### src/rtl/circuit4_pipe_pkg.sv
// Shared types and helpers for the circuit4 add/compare/select/shift pipeline.
// trunc_chk works on a zero-extended MAX_W vector so one function serves every DATAWIDTH/OUTWIDTH.
package circuit_pkg;

  localparam int PIPE_LATENCY = 2;
  localparam int MAX_W        = 128;

  typedef struct packed {
    logic lt;
    logic eq;
  } flags_t;

  // Bits [dw-1:ow] must be all zero (unsigned) or all copies of bit ow-1 (signed).
  function automatic logic trunc_chk(input logic [MAX_W-1:0] shifted,
                                     input logic             signed_mode,
                                     input int               dw,
                                     input int               ow);
    logic [MAX_W-1:0] dw_mask;
    logic [MAX_W-1:0] hi;
    logic [MAX_W-1:0] msb_vec;
    logic [MAX_W-1:0] fill;
    dw_mask = ~({MAX_W{1'b1}} << dw);
    hi      = (shifted & dw_mask) >> ow;
    msb_vec = shifted >> (ow - 1);
    fill    = msb_vec[0] ? (dw_mask >> ow) : '0;
    return signed_mode ? (hi != fill) : (hi != '0);
  endfunction

endpackage

### src/rtl/circuit4_pipe_if.sv
// Operand/result bus for circuit4_pipe: operand side and result side, each with its own valid/ready pair.
// The slave modport is the pipeline's view; master is the source/consumer view.
interface circuit4_pipe_if #(
  parameter int DATAWIDTH = 64,
  parameter int OUTWIDTH  = 32
);
  logic [DATAWIDTH-1:0] a;
  logic [DATAWIDTH-1:0] b;
  logic [DATAWIDTH-1:0] c;
  logic                 in_valid;
  logic                 in_ready;
  logic [OUTWIDTH-1:0]  x;
  logic [OUTWIDTH-1:0]  z;
  logic                 x_trunc;
  logic                 z_trunc;
  logic                 out_valid;
  logic                 out_ready;

  modport master (
    output a, b, c, in_valid, out_ready,
    input  in_ready, x, z, x_trunc, z_trunc, out_valid
  );

  modport slave (
    input  a, b, c, in_valid, out_ready,
    output in_ready, x, z, x_trunc, z_trunc, out_valid
  );
endinterface

### src/rtl/circuit4_pipe_stage1.sv
// Combinational first stage: sums/difference, lt/eq compare and the g/h select muxes.
// Only the compare honours SIGNED; the add/sub bits are identical in both modes.
module c4_stage1
  import circuit_pkg::*;
#(
  parameter int DATAWIDTH = 64,
  parameter int SIGNED    = 0
) (
  input  logic [DATAWIDTH-1:0] i_a,
  input  logic [DATAWIDTH-1:0] i_b,
  input  logic [DATAWIDTH-1:0] i_c,
  output logic [DATAWIDTH-1:0] o_g,
  output logic [DATAWIDTH-1:0] o_h,
  output flags_t               o_flags
);

  logic [DATAWIDTH-1:0] w_d;
  logic [DATAWIDTH-1:0] w_e;
  logic [DATAWIDTH-1:0] w_f;
  logic                 w_lt;
  logic                 w_eq;

  assign w_d  = i_a + i_b;
  assign w_e  = i_a + i_c;
  assign w_f  = i_a - i_b;
  assign w_lt = (SIGNED != 0) ? ($signed(w_d) < $signed(w_e)) : (w_d < w_e);
  assign w_eq = (w_d == w_e);

  assign o_g        = w_lt ? w_d : w_e;
  assign o_h        = w_eq ? o_g : w_f;
  assign o_flags.lt = w_lt;
  assign o_flags.eq = w_eq;

endmodule

### src/rtl/circuit4_pipe.sv
// Two-stage add/compare/select/shift pipeline with valid/ready on both sides.
// Stage 2 is the output register; it holds while out_valid && !out_ready and stalls stage 1 behind it.
module circuit4_pipe
  import circuit_pkg::*;
#(
  parameter int DATAWIDTH = 64,
  parameter int OUTWIDTH  = 32,
  parameter int SHAMT     = 1,
  parameter int SIGNED    = 0
) (
  input logic            clk,
  input logic            rst,
  circuit4_pipe_if.slave bus
);

  logic [DATAWIDTH-1:0] w_g;
  logic [DATAWIDTH-1:0] w_h;
  flags_t               w_flags;

  logic                 r_s1_valid;
  logic [DATAWIDTH-1:0] r_g;
  logic [DATAWIDTH-1:0] r_h;
  flags_t               r_flags;

  logic                 r_out_valid;
  logic [OUTWIDTH-1:0]  r_x;
  logic [OUTWIDTH-1:0]  r_z;
  logic                 r_x_trunc;
  logic                 r_z_trunc;

  logic                 w_adv2;
  logic                 w_in_ready;
  logic                 w_accept;

  logic [DATAWIDTH-1:0] w_xs;
  logic [DATAWIDTH-1:0] w_zs;
  logic [DATAWIDTH-1:0] w_g_srl;
  logic [DATAWIDTH-1:0] w_g_sra;
  logic signed [DATAWIDTH-1:0] w_g_s;
  logic                 w_x_trunc;
  logic                 w_z_trunc;

  c4_stage1 #(
    .DATAWIDTH (DATAWIDTH),
    .SIGNED    (SIGNED)
  ) u_stage1 (
    .i_a     (bus.a),
    .i_b     (bus.b),
    .i_c     (bus.c),
    .o_g     (w_g),
    .o_h     (w_h),
    .o_flags (w_flags)
  );

  assign w_adv2     = r_s1_valid && (!r_out_valid || bus.out_ready);
  assign w_in_ready = !rst && (!r_s1_valid || w_adv2);
  assign w_accept   = bus.in_valid && w_in_ready;

  // Separate signed copy keeps >>> arithmetic instead of being demoted by the mode mux.
  assign w_g_s   = r_g;
  assign w_g_sra = w_g_s >>> SHAMT;
  assign w_g_srl = r_g >> SHAMT;

  assign w_xs = r_flags.lt ? (r_h << SHAMT) : r_h;
  assign w_zs = !r_flags.eq ? r_g : ((SIGNED != 0) ? w_g_sra : w_g_srl);

  assign w_x_trunc = trunc_chk(MAX_W'(w_xs), SIGNED != 0, DATAWIDTH, OUTWIDTH);
  assign w_z_trunc = trunc_chk(MAX_W'(w_zs), SIGNED != 0, DATAWIDTH, OUTWIDTH);

  always_ff @(posedge clk) begin
    if (rst) begin
      r_s1_valid  <= 1'b0;
      r_out_valid <= 1'b0;
      r_x         <= '0;
      r_z         <= '0;
      r_x_trunc   <= 1'b0;
      r_z_trunc   <= 1'b0;
    end else begin
      if (w_in_ready) begin
        r_s1_valid <= bus.in_valid;
      end
      if (w_adv2) begin
        r_out_valid <= 1'b1;
        r_x         <= w_xs[OUTWIDTH-1:0];
        r_z         <= w_zs[OUTWIDTH-1:0];
        r_x_trunc   <= w_x_trunc;
        r_z_trunc   <= w_z_trunc;
      end else if (bus.out_ready) begin
        r_out_valid <= 1'b0;
      end
    end
  end

  // Stage-1 payload needs no reset: it is only observed behind r_s1_valid.
  always_ff @(posedge clk) begin
    if (w_accept) begin
      r_g     <= w_g;
      r_h     <= w_h;
      r_flags <= w_flags;
    end
  end

  assign bus.in_ready  = w_in_ready;
  assign bus.out_valid = r_out_valid;
  assign bus.x         = r_x;
  assign bus.z         = r_z;
  assign bus.x_trunc   = r_x_trunc;
  assign bus.z_trunc   = r_z_trunc;

endmodule

### src/flat_wrapper.sv
// flat-port wrapper written by rule: the top's interface ports become plain ports
module circuit4_pipe_flat import circuit_pkg::*;
#(
  parameter int DATAWIDTH = 64,
  parameter int OUTWIDTH  = 32,
  parameter int SHAMT     = 1,
  parameter int SIGNED    = 0
)
  (clk, rst, bus_a, bus_b, bus_c, bus_in_valid, bus_out_ready, bus_in_ready, bus_x, bus_z, bus_x_trunc, bus_z_trunc, bus_out_valid);
  circuit4_pipe_if #(.DATAWIDTH(DATAWIDTH), .OUTWIDTH(OUTWIDTH)) bus_i ();
  input logic clk;
  input logic rst;
  input wire logic [$bits(bus_i.a)-1:0] bus_a;
  input wire logic [$bits(bus_i.b)-1:0] bus_b;
  input wire logic [$bits(bus_i.c)-1:0] bus_c;
  input wire logic [$bits(bus_i.in_valid)-1:0] bus_in_valid;
  input wire logic [$bits(bus_i.out_ready)-1:0] bus_out_ready;
  output wire logic [$bits(bus_i.in_ready)-1:0] bus_in_ready;
  output wire logic [$bits(bus_i.x)-1:0] bus_x;
  output wire logic [$bits(bus_i.z)-1:0] bus_z;
  output wire logic [$bits(bus_i.x_trunc)-1:0] bus_x_trunc;
  output wire logic [$bits(bus_i.z_trunc)-1:0] bus_z_trunc;
  output wire logic [$bits(bus_i.out_valid)-1:0] bus_out_valid;
  assign bus_i.a = bus_a;
  assign bus_i.b = bus_b;
  assign bus_i.c = bus_c;
  assign bus_i.in_valid = bus_in_valid;
  assign bus_i.out_ready = bus_out_ready;
  assign bus_in_ready = bus_i.in_ready;
  assign bus_x = bus_i.x;
  assign bus_z = bus_i.z;
  assign bus_x_trunc = bus_i.x_trunc;
  assign bus_z_trunc = bus_i.z_trunc;
  assign bus_out_valid = bus_i.out_valid;
  circuit4_pipe #(.DATAWIDTH(DATAWIDTH), .OUTWIDTH(OUTWIDTH), .SHAMT(SHAMT), .SIGNED(SIGNED)) u_core (.clk(clk), .rst(rst), .bus(bus_i));
endmodule
### config.mk
export PLATFORM = asap7
export DESIGN_NAME = circuit4_pipe_flat
export DESIGN_NICKNAME = d
export VERILOG_FILES = /design/src/rtl/circuit4_pipe_pkg.sv /design/src/rtl/circuit4_pipe_if.sv /design/src/rtl/circuit4_pipe_stage1.sv /design/src/rtl/circuit4_pipe.sv /design/src/flat_wrapper.sv
export SDC_FILE = /design/constraint.sdc
export NUM_CORES = 1
export LEC_CHECK = 0
export BUFFER_PORTS_ARGS = -buffer_cell BUFx2_ASAP7_75t_R
export CAP_MARGIN = 20
export CORE_MARGIN = 3
export CORE_UTILIZATION = 39
export CORNER = WC
export DETAILED_ROUTE_END_ITERATION = 16
export SLEW_MARGIN = 40
export SYNTH_ARGS = -nofsm -noshare
export SYNTH_HDL_FRONTEND = slang
export SYNTH_SLANG_ARGS = --single-unit
### constraint.sdc
# times in ps, capacitances in fF
create_clock -name clk -period 1425 [get_ports clk]
set_input_delay 213.75 -clock clk [delete_from_list [all_inputs] [get_ports clk]]
set_output_delay 213.75 -clock clk [all_outputs]
set_load 3 [all_outputs]
Word level (Yosys, flattened, before mapping):

Index checks and enable logic that the tools add are counted.

* input port bits: 196
* bits in registers: 198
* word-level logic and storage cells: 32

* order comparisons: 1
* add/subtract/negate cells: 3
* equal/unequal tests: 1
* reduce and logical (&&, ||, !) cells: 11
* multiplexer cells: 6

Operator list (count)
* 64-bit 2-to-1 mux: 4
* 128-bit nonzero test: 2
* 64-bit adder: 2
* 64-bit equality test: 1
* 64-bit less-than comparator: 1
* 64-bit subtractor: 1
* 1-bit logical AND: 3
* 1-bit logical NOT: 3
* 1-bit logical OR: 2
* 1-bit 2-to-1 mux: 2
* 2-bit nonzero test: 1

Longest topological paths before layout:

Gate-level depths: netlist of run 1.

* depth in word-level cells: 6
* depth in mapped cells: 23
* mapped depth without buffers: 21

Hierarchy:

From an unflattened synthesis of run 1, not the netlist that was laid out.

* cell total of the unflattened synthesis: 3603
* area total of the unflattened synthesis: 412.964 um^2

Modules (own cells, without submodules)
* c4_stage1: times used 1, cells each 2786, seq. area each 0.000 um^2, area each 295.843 um^2
* circuit4_pipe: times used 1, cells each 817, seq. area each 57.737 um^2, area each 117.121 um^2

Worst setup path after synthesis of run 1:

Ideal clock, no wire load.

* path type: in2reg
* from: input port bus_a[0]
* to: register u_core.r_h[1]
* required time: 1397.4 ps
* path slack: 167.1 ps
* data arrival time: 1230.3 ps
* stages on the path: 23
* cells stage by stage: BUFx2 AND2x2 FAx1 INVx1 OA211x2 OA211x2 OA211x2 BUFx3 OA211x2 OR3x1 XOR2x2 AO32x1 OR5x1 OR3x1 OA221x2 OAI21x1 AO31x2 NOR2x2 BUFx3 NAND2x1 OA21x2 AO32x1 BUFx2

* word-level cells in the longest chain between the ends: 4
* elaborated cells between the ends (all ways): 7
* those cells by class: add/sub: 3; order compare: 1; eq/ne: 1; mux: 2

RTL lines
* start: declaration: line flat_wrapper.sv:13 `input wire logic [$bits(bus_i.a)-1:0] bus_a;`
* 64-bit adder, on equally long branches: line circuit4_pipe_stage1.sv:23, circuit4_pipe_stage1.sv:24
* 64-bit less-than comparator: line circuit4_pipe_stage1.sv:26 `assign w_lt = (SIGNED != 0) ? ($signed(w_d) < $signed(w_e)) : (w_d < w_e);`
* 64-bit 2-to-1 mux: line circuit4_pipe_stage1.sv:29 `assign o_g = w_lt ? w_d : w_e;`
* 64-bit 2-to-1 mux (*): line circuit4_pipe_stage1.sv:30 `assign o_h = w_eq ? o_g : w_f;`
* end signal: assignment: line circuit4_pipe.sv:98 `r_h <= w_h;`
* end: declaration: line circuit4_pipe.sv:22 `logic [DATAWIDTH-1:0] r_h;`

Mark *: on every way between the ends. The rest lies on a longest branch, timed or not.
A chain may end at the register's enable or synchronous reset.

Worst setup path after layout of run 1:

* from: input port bus_a[0]
* to: register u_core.r_h[56]

Same word-level chain as after synthesis.

==> metrics.txt, run 1 <==
# TYPE chip_impl_metric gauge
chip_impl_metric{name="via_count",unit=""} 31300
chip_impl_info{name="rsz_0062_raised_after_global_routing",value="no"} 1
chip_impl_metric{name="die_width",unit="um"} 37.5
chip_impl_metric{name="sequential_to_total_area_share_from_yosys_stat",unit=""} 0.149
chip_impl_metric{name="post_synth.cell_area_avg",unit="um^2"} 0.117
chip_impl_metric{name="synthesis.nets",unit=""} 3508
chip_impl_metric{name="timing.final.setup_violations",unit=""} 0
chip_impl_metric{name="placed_cell_area",unit="um^2"} 401
chip_impl_metric{name="path_clk_slew",unit="ps"} 20
chip_impl_metric{name="rows",unit=""} 115
chip_impl_metric{name="ys_async_sr_fraction",unit=""} 0
chip_impl_metric{name="max_freq",unit="MHz"} 820
chip_impl_metric{name="routed_wire_length_per_instance",unit="um"} 3.09
chip_impl_metric{name="synthDominantCellAreaShare",unit=""} 0.149
chip_impl_metric{name="grt_pass1_vias",unit=""} 26600
chip_impl_metric{name="grt_overflow",unit=""} 0
chip_impl_metric{name="required",unit="ps"} 1523
chip_impl_metric{name="floorplan.io_pins",unit=""} 264
chip_impl_metric{name="total_leakage_power",unit="uW"} 4.62
chip_impl_metric{name="netlist_area",unit="um^2"} 386
chip_impl_metric{name="netlist_instances",unit=""} 3308
chip_impl_metric{name="dp_hpwl",unit="um"} 9850
chip_impl_metric{name="power_switching_share",unit=""} 0.374
chip_impl_metric{name="post_cts.repair.setup_buffers",unit=""} 0
chip_impl_metric{name="num_antenna_cells",unit=""} 0
chip_impl_metric{name="power-per-cell-area",unit="nW/um^2"} 1900
chip_impl_info{name="yosysTopAreaCell",value="DFFHQNx1_ASAP7_75t_R"} 1
chip_impl_metric{name="dr_wl_m4",unit="um"} 1180
chip_impl_info{name="worstSetupPathType",value="in2reg"} 1
chip_impl_metric{name="global_route.usage.total",unit=""} 0.0930
chip_impl_metric{name="worstSkewPairLatency",unit="ps"} 120
chip_impl_metric{name="postLayoutCellArea",unit="um^2"} 411
chip_impl_metric{name="worst_r2r_path_depth",unit=""} 10
chip_impl_metric{name="dieArea",unit="um^2"} 1400
chip_impl_metric{name="final.setup.tns",unit="ps"} 0
chip_impl_metric{name="cap_violations",unit=""} 0
chip_impl_metric{name="wl_m2",unit="um"} 4880
chip_impl_metric{name="ctsLongestPathBuffers",unit=""} 2
chip_impl_metric{name="cp_max_fo",unit=""} 28
chip_impl_metric{name="synth.distinct_cells",unit=""} 43
chip_impl_metric{name="critical_path_arrival",unit="ps"} 1317
chip_impl_metric{name="holdPathStages",unit=""} 1
chip_impl_info{name="end_kind",value="flop"} 1
chip_impl_metric{name="route.final.wire_length",unit="um"} 11400
chip_impl_metric{name="drive_above_1_share",unit=""} 0.513
chip_impl_metric{name="worst_pin_slew",unit="ps"} 180
chip_impl_metric{name="synth-seq-cells",unit=""} 198
chip_impl_metric{name="power_switching",unit="uW"} 291
chip_impl_info{name="status",value="completed"} 1
chip_impl_metric{name="grt_pass1_wl",unit="um"} 16300
chip_impl_metric{name="port-buffer-count",unit=""} 263
chip_impl_info{name="worst_setup_path_startpoint",value="bus_a[0]"} 1
chip_impl_metric{name="reg2reg_setup_slack",unit="ps"} 857
chip_impl_metric{name="p_seq_frac",unit=""} 0.269
chip_impl_metric{name="postCtsResizedCells",unit=""} 0
chip_impl_metric{name="worst_ir_drop_vdd",unit="mV"} 1.12
chip_impl_metric{name="routed_via_density",unit=""} 8.47
chip_impl_info{name="cts_root_buf",value="BUFx8_ASAP7_75t_R"} 1
chip_impl_info{name="whs_endpoint",value="u_core.r_g[63]"} 1
chip_impl_metric{name="synth_warnings",unit=""} 1
chip_impl_metric{name="slew_headroom",unit=""} 0.438
chip_impl_metric{name="drv_slew",unit=""} 0
chip_impl_metric{name="combPwrFrac",unit=""} 0.547
chip_impl_metric{name="cts-buffers-inserted",unit=""} 17
chip_impl_metric{name="detailedRoute.firstPassIterationCount",unit=""} 4
chip_impl_metric{name="dr_drc_count",unit=""} 0
chip_impl_metric{name="area_of_the_core_region",unit="um^2"} 976
chip_impl_metric{name="layout-area-overhead-vs-synth",unit="%"} 6.45
chip_impl_metric{name="floorplan.initialDensity",unit=""} 0.396
chip_impl_metric{name="finalHoldViolations",unit=""} 0
chip_impl_metric{name="cts_sinks",unit=""} 198
chip_impl_info{name="hold_path.class",value="reg2reg"} 1
chip_impl_metric{name="timing.final.crit_share",unit=""} 0.856
chip_impl_metric{name="sum_of_m3_wire_segment_lengths_after_detailed_routing",unit="um"} 4840
chip_impl_metric{name="detail-route-antenna-nets",unit=""} 0
chip_impl_metric{name="grt_start_max_net_pins",unit=""} 101
chip_impl_metric{name="h-tree-depth",unit=""} 4
chip_impl_info{name="crit_path_start_kind",value="input port"} 1
chip_impl_metric{name="die_h",unit="um"} 37.5
chip_impl_info{name="beginning_of_the_worst_hold_path",value="u_core.r_g[63]"} 1
chip_impl_info{name="synth_area_leaders",value="DFFHQNx1_ASAP7_75t_R (15%), XNOR2x2_ASAP7_75t_R (7.9%), AND2x2_ASAP7_75t_R (7.4%)"} 1
chip_impl_metric{name="clock_power_share",unit=""} 0.184
chip_impl_metric{name="detail_route.iter0.violations",unit=""} 685
chip_impl_metric{name="period_needed",unit="ps"} 1219
chip_impl_info{name="synthFlopType",value="DFFHQNx1_ASAP7_75t_R"} 1
chip_impl_info{name="worstReg2RegStart",value="u_core.r_s1_valid"} 1
chip_impl_metric{name="cellInternalPower",unit="uW"} 484
chip_impl_metric{name="place_congestion",unit=""} 0.649
chip_impl_info{name="tritoncts",value="built"} 1
chip_impl_metric{name="layout.nets",unit=""} 3598
chip_impl_metric{name="hold_buffers",unit=""} 0
chip_impl_metric{name="fin_worst_skew",unit="ps"} 14.1
chip_impl_info{name="critical_path.reg2reg.endpoint",value="u_core.r_h[25]"} 1
## layout make-up
class | count | area, um^2
inverter | 201 | 8.81
timing repair buffer | 300 | 24.4
fill | 5282 | 565
clock buffer | 21 | 6.69
multi-input combinational | 2680 | 303
clock inverter | 11 | 2.48
tap | 288 | 8.40
sequential | 198 | 57.7
## power groups by stage
stage / logic (uW) / registers, uW / clock network (uW)
after detailed placement: 423 / 214 / 0
final: 426 / 210 / 143
after global routing: 445 / 212 / 149
after floorplan: 369 / 208 / 0
after global placement: 421 / 214 / 0
after CTS: 424 / 210 / 145
## cell usage after synthesis (all sizes together) (63+ instances only)
library cell and n:
AND2 328, AO21 295, BUF 229, OA21 217
NAND2 213, MAJ 202, INV 201, DFFHQN 198
XNOR2 193, XOR2 168, OR2 161, OA211 108
AND3 107, AND4 92, OR3 80, AOI211 79
NOR2 71, AO32 63
## worst max-delay path by stage
| stage | to | slack [ps] | cells past startpoint |
|---|---|---|---|
| floorplan | u_core.r_h[1] | 167 | 23 |
| global placement | u_core.r_h[52] | 108 | 21 |
| detailed placement | u_core.r_h[58] | 103 | 21 |
| CTS | u_core.r_h[56] | 219 | 20 |
| global route | u_core.r_h[50] | 187 | 21 |
| finish | u_core.r_h[56] | 206 | 20 |
## kinds of logic after synthesis
family	count (synthesis)	synth area share
XOR/XNOR	361	0.150
adder cells (fa/ha/maj)	206	0.0707
flip-flops	198	0.149
buffers and inverters	430	0.0669
AND/OR/NAND/NOR	1121	0.265
AO/OA/AOI/OAI	992	0.298
## placed cells by master (no fill, tap or decap), types with 6 or more instances in the layout
| cell type | n |
|---|---|
| MAJx2_ASAP7_75t_R | 202 |
| AND4x1_ASAP7_75t_R | 92 |
| AO22x1_ASAP7_75t_R | 12 |
| NOR3x1_ASAP7_75t_R | 15 |
| OAI21x1_ASAP7_75t_R | 48 |
| AND2x2_ASAP7_75t_R | 328 |
| DFFHQNx1_ASAP7_75t_R | 198 |
| AO32x1_ASAP7_75t_R | 63 |
| AO221x1_ASAP7_75t_R | 49 |
| NOR2x1_ASAP7_75t_R | 70 |
| NAND3x1_ASAP7_75t_R | 12 |
| BUFx3_ASAP7_75t_R | 10 |
| BUFx2_ASAP7_75t_R | 272 |
| XNOR2x2_ASAP7_75t_R | 191 |
| OA21x2_ASAP7_75t_R | 217 |
| OR5x1_ASAP7_75t_R | 6 |
| INVx1_ASAP7_75t_R | 200 |
| AND3x1_ASAP7_75t_R | 107 |
| AO21x1_ASAP7_75t_R | 295 |
| BUFx6f_ASAP7_75t_R | 8 |
| AND5x1_ASAP7_75t_R | 14 |
| OA31x2_ASAP7_75t_R | 9 |
| XOR2x2_ASAP7_75t_R | 168 |
| BUFx16f_ASAP7_75t_R | 18 |
| AOI21x1_ASAP7_75t_R | 62 |
| AO211x2_ASAP7_75t_R | 6 |
| OR3x1_ASAP7_75t_R | 80 |
| AO222x2_ASAP7_75t_R | 10 |
| AO31x2_ASAP7_75t_R | 12 |
| OR4x1_ASAP7_75t_R | 22 |
| AOI221x1_ASAP7_75t_R | 9 |
| NAND2x1_ASAP7_75t_R | 213 |
| OR2x2_ASAP7_75t_R | 161 |
| OA211x2_ASAP7_75t_R | 108 |
| AOI211x1_ASAP7_75t_R | 79 |
## registers in the layout, summed over array words and instances (netlist names)
register	count
u_core.r_flags	2
u_core.bus.z_trunc	1
u_core.bus.z	32
u_core.bus.x	32
u_core.r_s1_valid	1
u_core.bus.out_valid	1
u_core.bus.x_trunc	1
u_core.r_g	64
u_core.r_h	64
## critical path, cell delays in order
cell and delay, ps:
BUFx2_ASAP7_75t_R 37, AND2x2_ASAP7_75t_R 42, FAx1_ASAP7_75t_R 45, INVx1_ASAP7_75t_R 35
OA211x2_ASAP7_75t_R 57, OA211x2_ASAP7_75t_R 68, OA211x2_ASAP7_75t_R 80, OA211x2_ASAP7_75t_R 63
OR3x1_ASAP7_75t_R 65, XOR2x2_ASAP7_75t_R 50, AO32x1_ASAP7_75t_R 49, OR5x1_ASAP7_75t_R 78
OR3x1_ASAP7_75t_R 59, OA221x2_ASAP7_75t_R 55, OAI21x1_ASAP7_75t_R 19, AO31x2_ASAP7_75t_R 43
NOR2x2_ASAP7_75t_R 44, BUFx5_ASAP7_75t_R 81, OA21x2_ASAP7_75t_R 55, AO222x2_ASAP7_75t_R 60
## per-stage QoR
| stage | power, uW | hold WS (ps) | util | cells | setup slack [ps] |
|---|---|---|---|---|---|
| after floorplan | 577 | 73.4 | - | 3308 | 167 |
| after detailed placement | 637 | 81.5 | 0.411 | 3663 | 103 |
| final | 779 | 82.2 | 0.421 | 3699 | 206 |
| after CTS | 778 | 82.3 | 0.420 | 3695 | 219 |
| after global placement | 635 | 80.7 | 0.409 | 3650 | 108 |
| after global routing | 805 | 85.0 | 0.421 | 3699 | 187 |
## routing by layer
metal	vias up	GRT usage	share of wire
M5	0	0.0282	0.047
M3	1682	0.165	0.42
M4	205	0.0250	0.10
M2	17500	0.237	0.43
M1	11900	-	-
M7	-	0	0
M6	0	0	0
(Power assumes the default switching activity.)
==> run 2, diff against run 1 <==
- BUFFER_PORTS_ARGS: -buffer_cell BUFx2_ASAP7_75t_R -> -buffer_cell BUFx4_ASAP7_75t_R
==> run 2 against run 1 <==
  * Sequential share of layout area fell by 0.31 points
  * Largest cell class unchanged
  * Final cell count barely moved
  * Register-to-register slack got worse by 36 ps
  * Critical path depth did not move
  * Clock skew fell by 1.4 ps
==> metrics.txt, run 2 (same netlist as run 1, synthesis figures left out) <==
# TYPE chip_impl_metric gauge
chip_impl_info{name="status",value="completed"} 1
chip_impl_metric{name="global_route.usage.total",unit=""} 0.0933
chip_impl_info{name="tritoncts",value="built"} 1
chip_impl_metric{name="dp_hpwl",unit="um"} 9840
chip_impl_metric{name="grt_pass1_wl",unit="um"} 16300
chip_impl_metric{name="cts_sinks",unit=""} 198
chip_impl_metric{name="cp_max_fo",unit=""} 28
chip_impl_metric{name="dieArea",unit="um^2"} 1400
chip_impl_metric{name="timing.critical_path.slowest_cell_delay",unit="ps"} 80
chip_impl_metric{name="multiInputGateArea",unit="um^2"} 303
chip_impl_metric{name="area_of_the_core_region",unit="um^2"} 976
chip_impl_metric{name="layout-area-overhead-vs-synth",unit="%"} 8.83
chip_impl_info{name="worstReg2RegStart",value="u_core.r_s1_valid"} 1
chip_impl_metric{name="filler_cell_count",unit=""} 5206
chip_impl_metric{name="detail_route.iter0.violations",unit=""} 661
chip_impl_info{name="end_kind",value="flop"} 1
chip_impl_metric{name="period_needed",unit="ps"} 1216
chip_impl_metric{name="finalHoldViolations",unit=""} 0
chip_impl_metric{name="postCtsResizedCells",unit=""} 0
chip_impl_metric{name="routed_via_density",unit=""} 8.40
chip_impl_metric{name="path_clk_slew",unit="ps"} 22
chip_impl_metric{name="timing.final.setup_violations",unit=""} 0
chip_impl_metric{name="cts-buffers-inserted",unit=""} 17
chip_impl_info{name="cp_cell_sequence",value="BUFx4 -> AND2x2 -> FAx1 -> INVx1 -> OA211x2 -> OA211x2 -> OA211x2 -> OA211x2 -> OR3x1 -> XOR2x2 -> AO32x1 -> OR5x1 -> OR3x1 -> OA221x2 -> OAI21x1 -> AO31x2 -> NOR2x2 -> BUFx3 -> OA21x2 -> AO222x2"} 1
chip_impl_metric{name="die_h",unit="um"} 37.5
chip_impl_info{name="crit_path_start_kind",value="input port"} 1
chip_impl_metric{name="worstSkewPairLatency",unit="ps"} 119
chip_impl_metric{name="route.final.wire_length",unit="um"} 11500
chip_impl_metric{name="floorplan.initialDensity",unit=""} 0.396
chip_impl_metric{name="detail-route-antenna-nets",unit=""} 0
chip_impl_info{name="critical_path_cell_with_the_highest_stage_delay",value="OA211x2_ASAP7_75t_R"} 1
chip_impl_metric{name="drv_slew",unit=""} 0
chip_impl_metric{name="timing.final.crit_share",unit=""} 0.853
chip_impl_metric{name="via_count",unit=""} 31100
chip_impl_metric{name="slew_headroom",unit=""} 0.434
chip_impl_metric{name="worst_r2r_path_depth",unit=""} 10
chip_impl_metric{name="post_cts.repair.setup_buffers",unit=""} 0
chip_impl_metric{name="grt_overflow",unit=""} 0
chip_impl_metric{name="hold_buffers",unit=""} 0
chip_impl_metric{name="grt_start_max_net_pins",unit=""} 101
chip_impl_metric{name="num_antenna_cells",unit=""} 0
chip_impl_info{name="worstSetupPathType",value="in2reg"} 1
chip_impl_metric{name="dr_drc_count",unit=""} 0
chip_impl_info{name="mostFrequentLayoutCell",value="AND2x2_ASAP7_75t_R"} 1
chip_impl_metric{name="fin_worst_skew",unit="ps"} 12.7
chip_impl_metric{name="port-buffer-count",unit=""} 263
chip_impl_metric{name="power_switching",unit="uW"} 293
chip_impl_metric{name="postLayoutCellArea",unit="um^2"} 420
chip_impl_metric{name="worst_ir_drop_vdd",unit="mV"} 1.15
chip_impl_metric{name="p_seq_frac",unit=""} 0.265
chip_impl_metric{name="die_width",unit="um"} 37.5
chip_impl_metric{name="worst_pin_slew",unit="ps"} 181
chip_impl_info{name="hold_path.class",value="reg2reg"} 1
chip_impl_metric{name="required",unit="ps"} 1523
chip_impl_info{name="layout_top_registers",value="u_core.r_g (64), u_core.r_h (64)"} 1
chip_impl_metric{name="share_of_the_core_filled_with_cells_in_the_final_layout",unit=""} 0.431
chip_impl_info{name="cp_common_cell",value="OA211x2_ASAP7_75t_R"} 1
chip_impl_metric{name="final-seq-area",unit="um^2"} 57.7
chip_impl_info{name="beginning_of_the_worst_hold_path",value="u_core.r_g[63]"} 1
chip_impl_metric{name="layout.nets",unit=""} 3597
chip_impl_metric{name="rows",unit=""} 115
chip_impl_metric{name="routed_wire_length_per_instance",unit="um"} 3.10
chip_impl_metric{name="ctsLongestPathBuffers",unit=""} 2
chip_impl_metric{name="cellInternalPower",unit="uW"} 493
chip_impl_metric{name="power-per-cell-area",unit="nW/um^2"} 1880
chip_impl_metric{name="placed_cell_area",unit="um^2"} 407
chip_impl_metric{name="final.setup.tns",unit="ps"} 0
chip_impl_metric{name="total_leakage_power",unit="uW"} 4.87
chip_impl_metric{name="grt_pass1_vias",unit=""} 26700
chip_impl_metric{name="h-tree-depth",unit=""} 4
chip_impl_info{name="cts_root_buf",value="BUFx8_ASAP7_75t_R"} 1
chip_impl_metric{name="place_congestion",unit=""} 0.659
chip_impl_metric{name="cap_violations",unit=""} 0
chip_impl_metric{name="max_freq",unit="MHz"} 823
chip_impl_metric{name="detailedRoute.firstPassIterationCount",unit=""} 4
chip_impl_metric{name="critical_path_arrival",unit="ps"} 1314
chip_impl_info{name="rsz_0062_raised_after_global_routing",value="no"} 1
chip_impl_metric{name="drive_above_1_share",unit=""} 0.513
chip_impl_metric{name="combPwrFrac",unit=""} 0.548
chip_impl_metric{name="power_switching_share",unit=""} 0.370
chip_impl_metric{name="holdPathStages",unit=""} 1
chip_impl_metric{name="floorplan.io_pins",unit=""} 264
chip_impl_info{name="mostFrequentLayoutCells",value="AND2x2_ASAP7_75t_R (328), AO21x1_ASAP7_75t_R (295), BUFx4_ASAP7_75t_R (263)"} 1
chip_impl_metric{name="clock_power_share",unit=""} 0.187
chip_impl_info{name="worst_setup_path_startpoint",value="bus_a[0]"} 1
## run 2: cell types whose count changed in the layout (fill, tap and decap cells not counted), sizes merged
| cell | change |
|---|---|
| CKINVDC | +3 |
| INV | -3 |
| BUF | -1 |
## run 2: power groups by stage
stage	logic (uW)	clock network (uW)	registers (uW)
after global placement	428	0	213
after detailed placement	430	0	214
after global routing	453	153	212
after CTS	430	149	210
final	434	148	210
after floorplan	369	0	208
## run 2: area by class of cell
type                            count  share of cell area
Clock buffer                       21              0.0162
Clock inverter                     11             0.00777
Inverter                          201              0.0209
Multi-Input combinational cell   2680               0.720
Sequential cell                   198               0.137
Tap cell                          288              0.0200
Timing Repair Buffer              299              0.0777
## run 2: worst paths after layout
path | to | slack [ps]
setup / recovery | u_core.r_h[56] | 209
hold / removal | u_core.r_g[63] | 81
hold reg to reg | u_core.r_g[63] | 81
setup reg to reg | u_core.r_h[7] | 821
## run 2: worst max-delay path, delay by kind of cell
family,cells,cell delay [ps]
AO/OA/AOI/OAI,10,554
XOR/XNOR,1,50
adder cells (fa/ha/maj),1,45
buffers and inverters,3,156
AND/OR/NAND/NOR,5,276
## run 2: through the flow
stage          std cells  worst slack, ps  power (uW)  hold slack, ps
4_1_cts             3686              218         789            83.3
2_1_floorplan       3308              167         577            73.4
5_1_grt             3698              186         818            83.8
6_report            3698              209         791            81.2
3_3_place_gp        3649              106         642            83.0
3_5_place_dp        3654              101         643            83.3
## run 2: layer usage
layer / up-vias / global-route usage / wire, um
M1: 11900 / - / -
M3: 1667 / 0.166 / 4840
M7: - / 0 / 1
M5: 8 / 0.0283 / 535
M2: 17300 / 0.232 / 4850
M4: 222 / 0.0295 / 1240
M6: 2 / 0 / 1
==> run 3, diff against run 2 <==
- CELL_PAD_IN_SITES_DETAIL_PLACEMENT: unset -> 0
- CELL_PAD_IN_SITES_GLOBAL_PLACEMENT: unset -> 1
- PLACE_DENSITY_LB_ADDON: unset -> 0.1
==> run 3 against run 2 <==
  * Non-clock buffer count is 3 higher
  * Core utilization decreased by 0.18 points
  * Final cell count barely moved
  * Flip-flop and latch count unchanged
  * Via count increased by 1.7%
  * Largest cell class unchanged
  * Sequential share of layout area up 0.056 points
  * Largest power group unchanged
  * Setup slack got worse by 9.4 ps
  * Sequential power hardly changed
==> metrics.txt, run 3 (same netlist as run 1, synthesis figures left out) <==
# TYPE chip_impl_metric gauge
chip_impl_metric{name="postLayoutCellArea",unit="um^2"} 419
chip_impl_metric{name="worstSkewPairLatency",unit="ps"} 119
chip_impl_metric{name="grt_pass1_vias",unit=""} 27400
chip_impl_info{name="worstReg2RegStart",value="u_core.r_s1_valid"} 1
chip_impl_metric{name="layout.cells.non_filler",unit=""} 3701
chip_impl_metric{name="floorplan.initialDensity",unit=""} 0.396
chip_impl_metric{name="critical_path_arrival",unit="ps"} 1312
chip_impl_info{name="critical_path_cell_with_the_highest_stage_delay",value="BUFx2_ASAP7_75t_R"} 1
chip_impl_info{name="top_usage_layer",value="M2"} 1
chip_impl_metric{name="hold_buffers",unit=""} 0
chip_impl_info{name="mostFrequentLayoutCells",value="AND2x2_ASAP7_75t_R (328), AO21x1_ASAP7_75t_R (295), BUFx4_ASAP7_75t_R (264)"} 1
chip_impl_info{name="worstSetupPathType",value="in2reg"} 1
chip_impl_info{name="mostFrequentLayoutCell",value="AND2x2_ASAP7_75t_R"} 1
chip_impl_info{name="crit_path_start_kind",value="input port"} 1
chip_impl_info{name="status",value="completed"} 1
chip_impl_metric{name="die_h",unit="um"} 37.5
chip_impl_metric{name="max_freq",unit="MHz"} 816
chip_impl_metric{name="drive_above_1_share",unit=""} 0.514
chip_impl_metric{name="global_route.usage.total",unit=""} 0.0993
chip_impl_info{name="beginning_of_the_worst_hold_path",value="u_core.r_g[63]"} 1
chip_impl_info{name="cp_cell_sequence",value="BUFx4 -> AND2x2 -> FAx1 -> INVx1 -> OA211x2 -> OA211x2 -> OA211x2 -> OA211x2 -> OR3x1 -> XOR2x2 -> AO32x1 -> OR5x1 -> OR3x1 -> OA221x2 -> OAI21x1 -> AO31x2 -> BUFx2 -> OR3x1 -> OA21x2 -> XNOR2x1 -> OA21x2"} 1
chip_impl_metric{name="route.final.wire_length",unit="um"} 12100
chip_impl_metric{name="placedCellCount",unit=""} 3667
chip_impl_metric{name="via_count",unit=""} 31600
chip_impl_metric{name="rows",unit=""} 115
chip_impl_metric{name="timing.critical_path.slowest_cell_delay",unit="ps"} 86
chip_impl_metric{name="filler_cell_count",unit=""} 5133
chip_impl_metric{name="crit_cells",unit=""} 21
chip_impl_info{name="kind_of_cell_with_the_highest_combined_delay_on_the_critical_path",value="compound AO/OA/AOI/OAI gates"} 1
chip_impl_metric{name="ctsLongestPathBuffers",unit=""} 2
chip_impl_metric{name="area_of_the_core_region",unit="um^2"} 976
chip_impl_metric{name="wl_m2",unit="um"} 5290
chip_impl_metric{name="post_cts.repair.setup_buffers",unit=""} 0
chip_impl_metric{name="final.setup.tns",unit="ps"} 0
chip_impl_metric{name="fin_worst_skew",unit="ps"} 11.3
chip_impl_metric{name="final-seq-area",unit="um^2"} 57.7
chip_impl_metric{name="path_clk_slew",unit="ps"} 22
chip_impl_metric{name="num_antenna_cells",unit=""} 0
chip_impl_metric{name="detail-route-antenna-nets",unit=""} 0
chip_impl_metric{name="cts_sinks",unit=""} 198
chip_impl_metric{name="layout-area-overhead-vs-synth",unit="%"} 8.38
chip_impl_metric{name="slew_headroom",unit=""} 0.408
chip_impl_metric{name="timing.final.crit_share",unit=""} 0.860
chip_impl_metric{name="routed_wire_length_per_instance",unit="um"} 3.28
chip_impl_metric{name="worst_pin_slew",unit="ps"} 190
chip_impl_metric{name="cts-buffers-inserted",unit=""} 17
chip_impl_metric{name="period_needed",unit="ps"} 1225
chip_impl_metric{name="reg2reg_setup_slack",unit="ps"} 893
chip_impl_metric{name="drv_slew",unit=""} 0
chip_impl_info{name="cts_root_buf",value="BUFx8_ASAP7_75t_R"} 1
chip_impl_metric{name="dp_hpwl",unit="um"} 10600
chip_impl_metric{name="port-buffer-count",unit=""} 263
chip_impl_metric{name="placed_cell_area",unit="um^2"} 409
chip_impl_info{name="end_kind",value="flop"} 1
chip_impl_info{name="hold_path.class",value="reg2reg"} 1
chip_impl_metric{name="gr-usage-m4",unit=""} 0.0355
chip_impl_metric{name="holdPathStages",unit=""} 1
chip_impl_metric{name="cp_max_fo",unit=""} 27
chip_impl_metric{name="worst_r2r_path_depth",unit=""} 10
chip_impl_metric{name="place_congestion",unit=""} 0.646
chip_impl_metric{name="detailedRoute.firstPassIterationCount",unit=""} 7
chip_impl_metric{name="global_route_m2_usage",unit=""} 0.254
chip_impl_metric{name="grt_overflow",unit=""} 0
chip_impl_metric{name="timing.final.setup_violations",unit=""} 0
chip_impl_metric{name="dr_wl_m4",unit="um"} 1330
chip_impl_info{name="whs_endpoint",value="u_core.r_g[63]"} 1
chip_impl_metric{name="multiInputGateArea",unit="um^2"} 303
chip_impl_metric{name="dieArea",unit="um^2"} 1400
chip_impl_metric{name="share_of_the_core_filled_with_cells_in_the_final_layout",unit=""} 0.429
chip_impl_info{name="worst_setup_path_startpoint",value="bus_c[0]"} 1
chip_impl_metric{name="cap_violations",unit=""} 0
chip_impl_metric{name="grt_pass1_wl",unit="um"} 17200
chip_impl_info{name="tritoncts",value="built"} 1
chip_impl_info{name="cp_common_cell",value="OA211x2_ASAP7_75t_R"} 1
chip_impl_info{name="rsz_0062_raised_after_global_routing",value="no"} 1
chip_impl_metric{name="path_buf_inv",unit=""} 3
chip_impl_metric{name="finalHoldViolations",unit=""} 0
chip_impl_metric{name="postCtsResizedCells",unit=""} 0
chip_impl_metric{name="die_width",unit="um"} 37.5
chip_impl_metric{name="floorplan.io_pins",unit=""} 264
chip_impl_metric{name="h-tree-depth",unit=""} 4
chip_impl_metric{name="grt_start_max_net_pins",unit=""} 63
chip_impl_metric{name="worst_ir_drop_vdd",unit="mV"} 1.19
chip_impl_metric{name="sum_of_m3_wire_segment_lengths_after_detailed_routing",unit="um"} 4860
chip_impl_metric{name="routed_via_density",unit=""} 8.54
chip_impl_metric{name="dr_drc_count",unit=""} 0
chip_impl_info{name="critical_path.reg2reg.endpoint",value="u_core.r_h[55]"} 1
chip_impl_metric{name="required",unit="ps"} 1512
chip_impl_metric{name="power-per-cell-area",unit="nW/um^2"} 1880
chip_impl_metric{name="groute.layer.m3.usage",unit=""} 0.165
chip_impl_info{name="layout_top_registers",value="u_core.r_g (64), u_core.r_h (64)"} 1
chip_impl_metric{name="layout.nets",unit=""} 3600
chip_impl_metric{name="detail_route.iter0.violations",unit=""} 672
chip_impl_metric{name="total_leakage_power",unit="uW"} 4.83
==> run 3: cell types whose count changed in the layout (fill, tap and decap cells not counted), sizes merged <==
cell     previous run  this run
CKINVDC             9         6
INV               203       208
BUF               320       321
==> run 3: metrics by stage <==
stage	total power, uW	worst slack, ps	hold slack (ps)
detailed placement	651	83.6	76.7
global placement	647	86.7	76.6
floorplan	577	167	73.4
global route	814	171	80.9
CTS	787	202	77.1
finish	787	200	77.7
==> run 3: cell type report <==
type / count / area share
Clock buffer: 19 / 0.0148
Clock inverter: 13 / 0.00634
Inverter: 201 / 0.0210
Multi-Input combinational cell: 2680 / 0.723
Sequential cell: 198 / 0.138
Tap cell: 288 / 0.0201
Timing Repair Buffer: 302 / 0.0769
==> run 3: how the worst max path moves through the flow <==
stage,end,slack (ps)
after global routing,u_core.r_g[0],171
after detailed placement,u_core.r_h[16],84
after global placement,u_core.r_g[0],87
after CTS,u_core.r_h[16],202
final,u_core.r_g[0],200
after floorplan,u_core.r_h[1],167
==> run 3: report_power, final <==
group / internal (uW) / switching [uW]
combinational: 223 / 214
clock: 79.1 / 57.6
sequential: 183 / 25.3
==> run 3: routing by layer <==
layer | up-vias | share of wire
M5 | 0 | 0.053
M1 | 11900 | -
M3 | 1727 | 0.40
M7 | - | 0
M6 | 0 | 0
M4 | 200 | 0.11
M2 | 17800 | 0.44
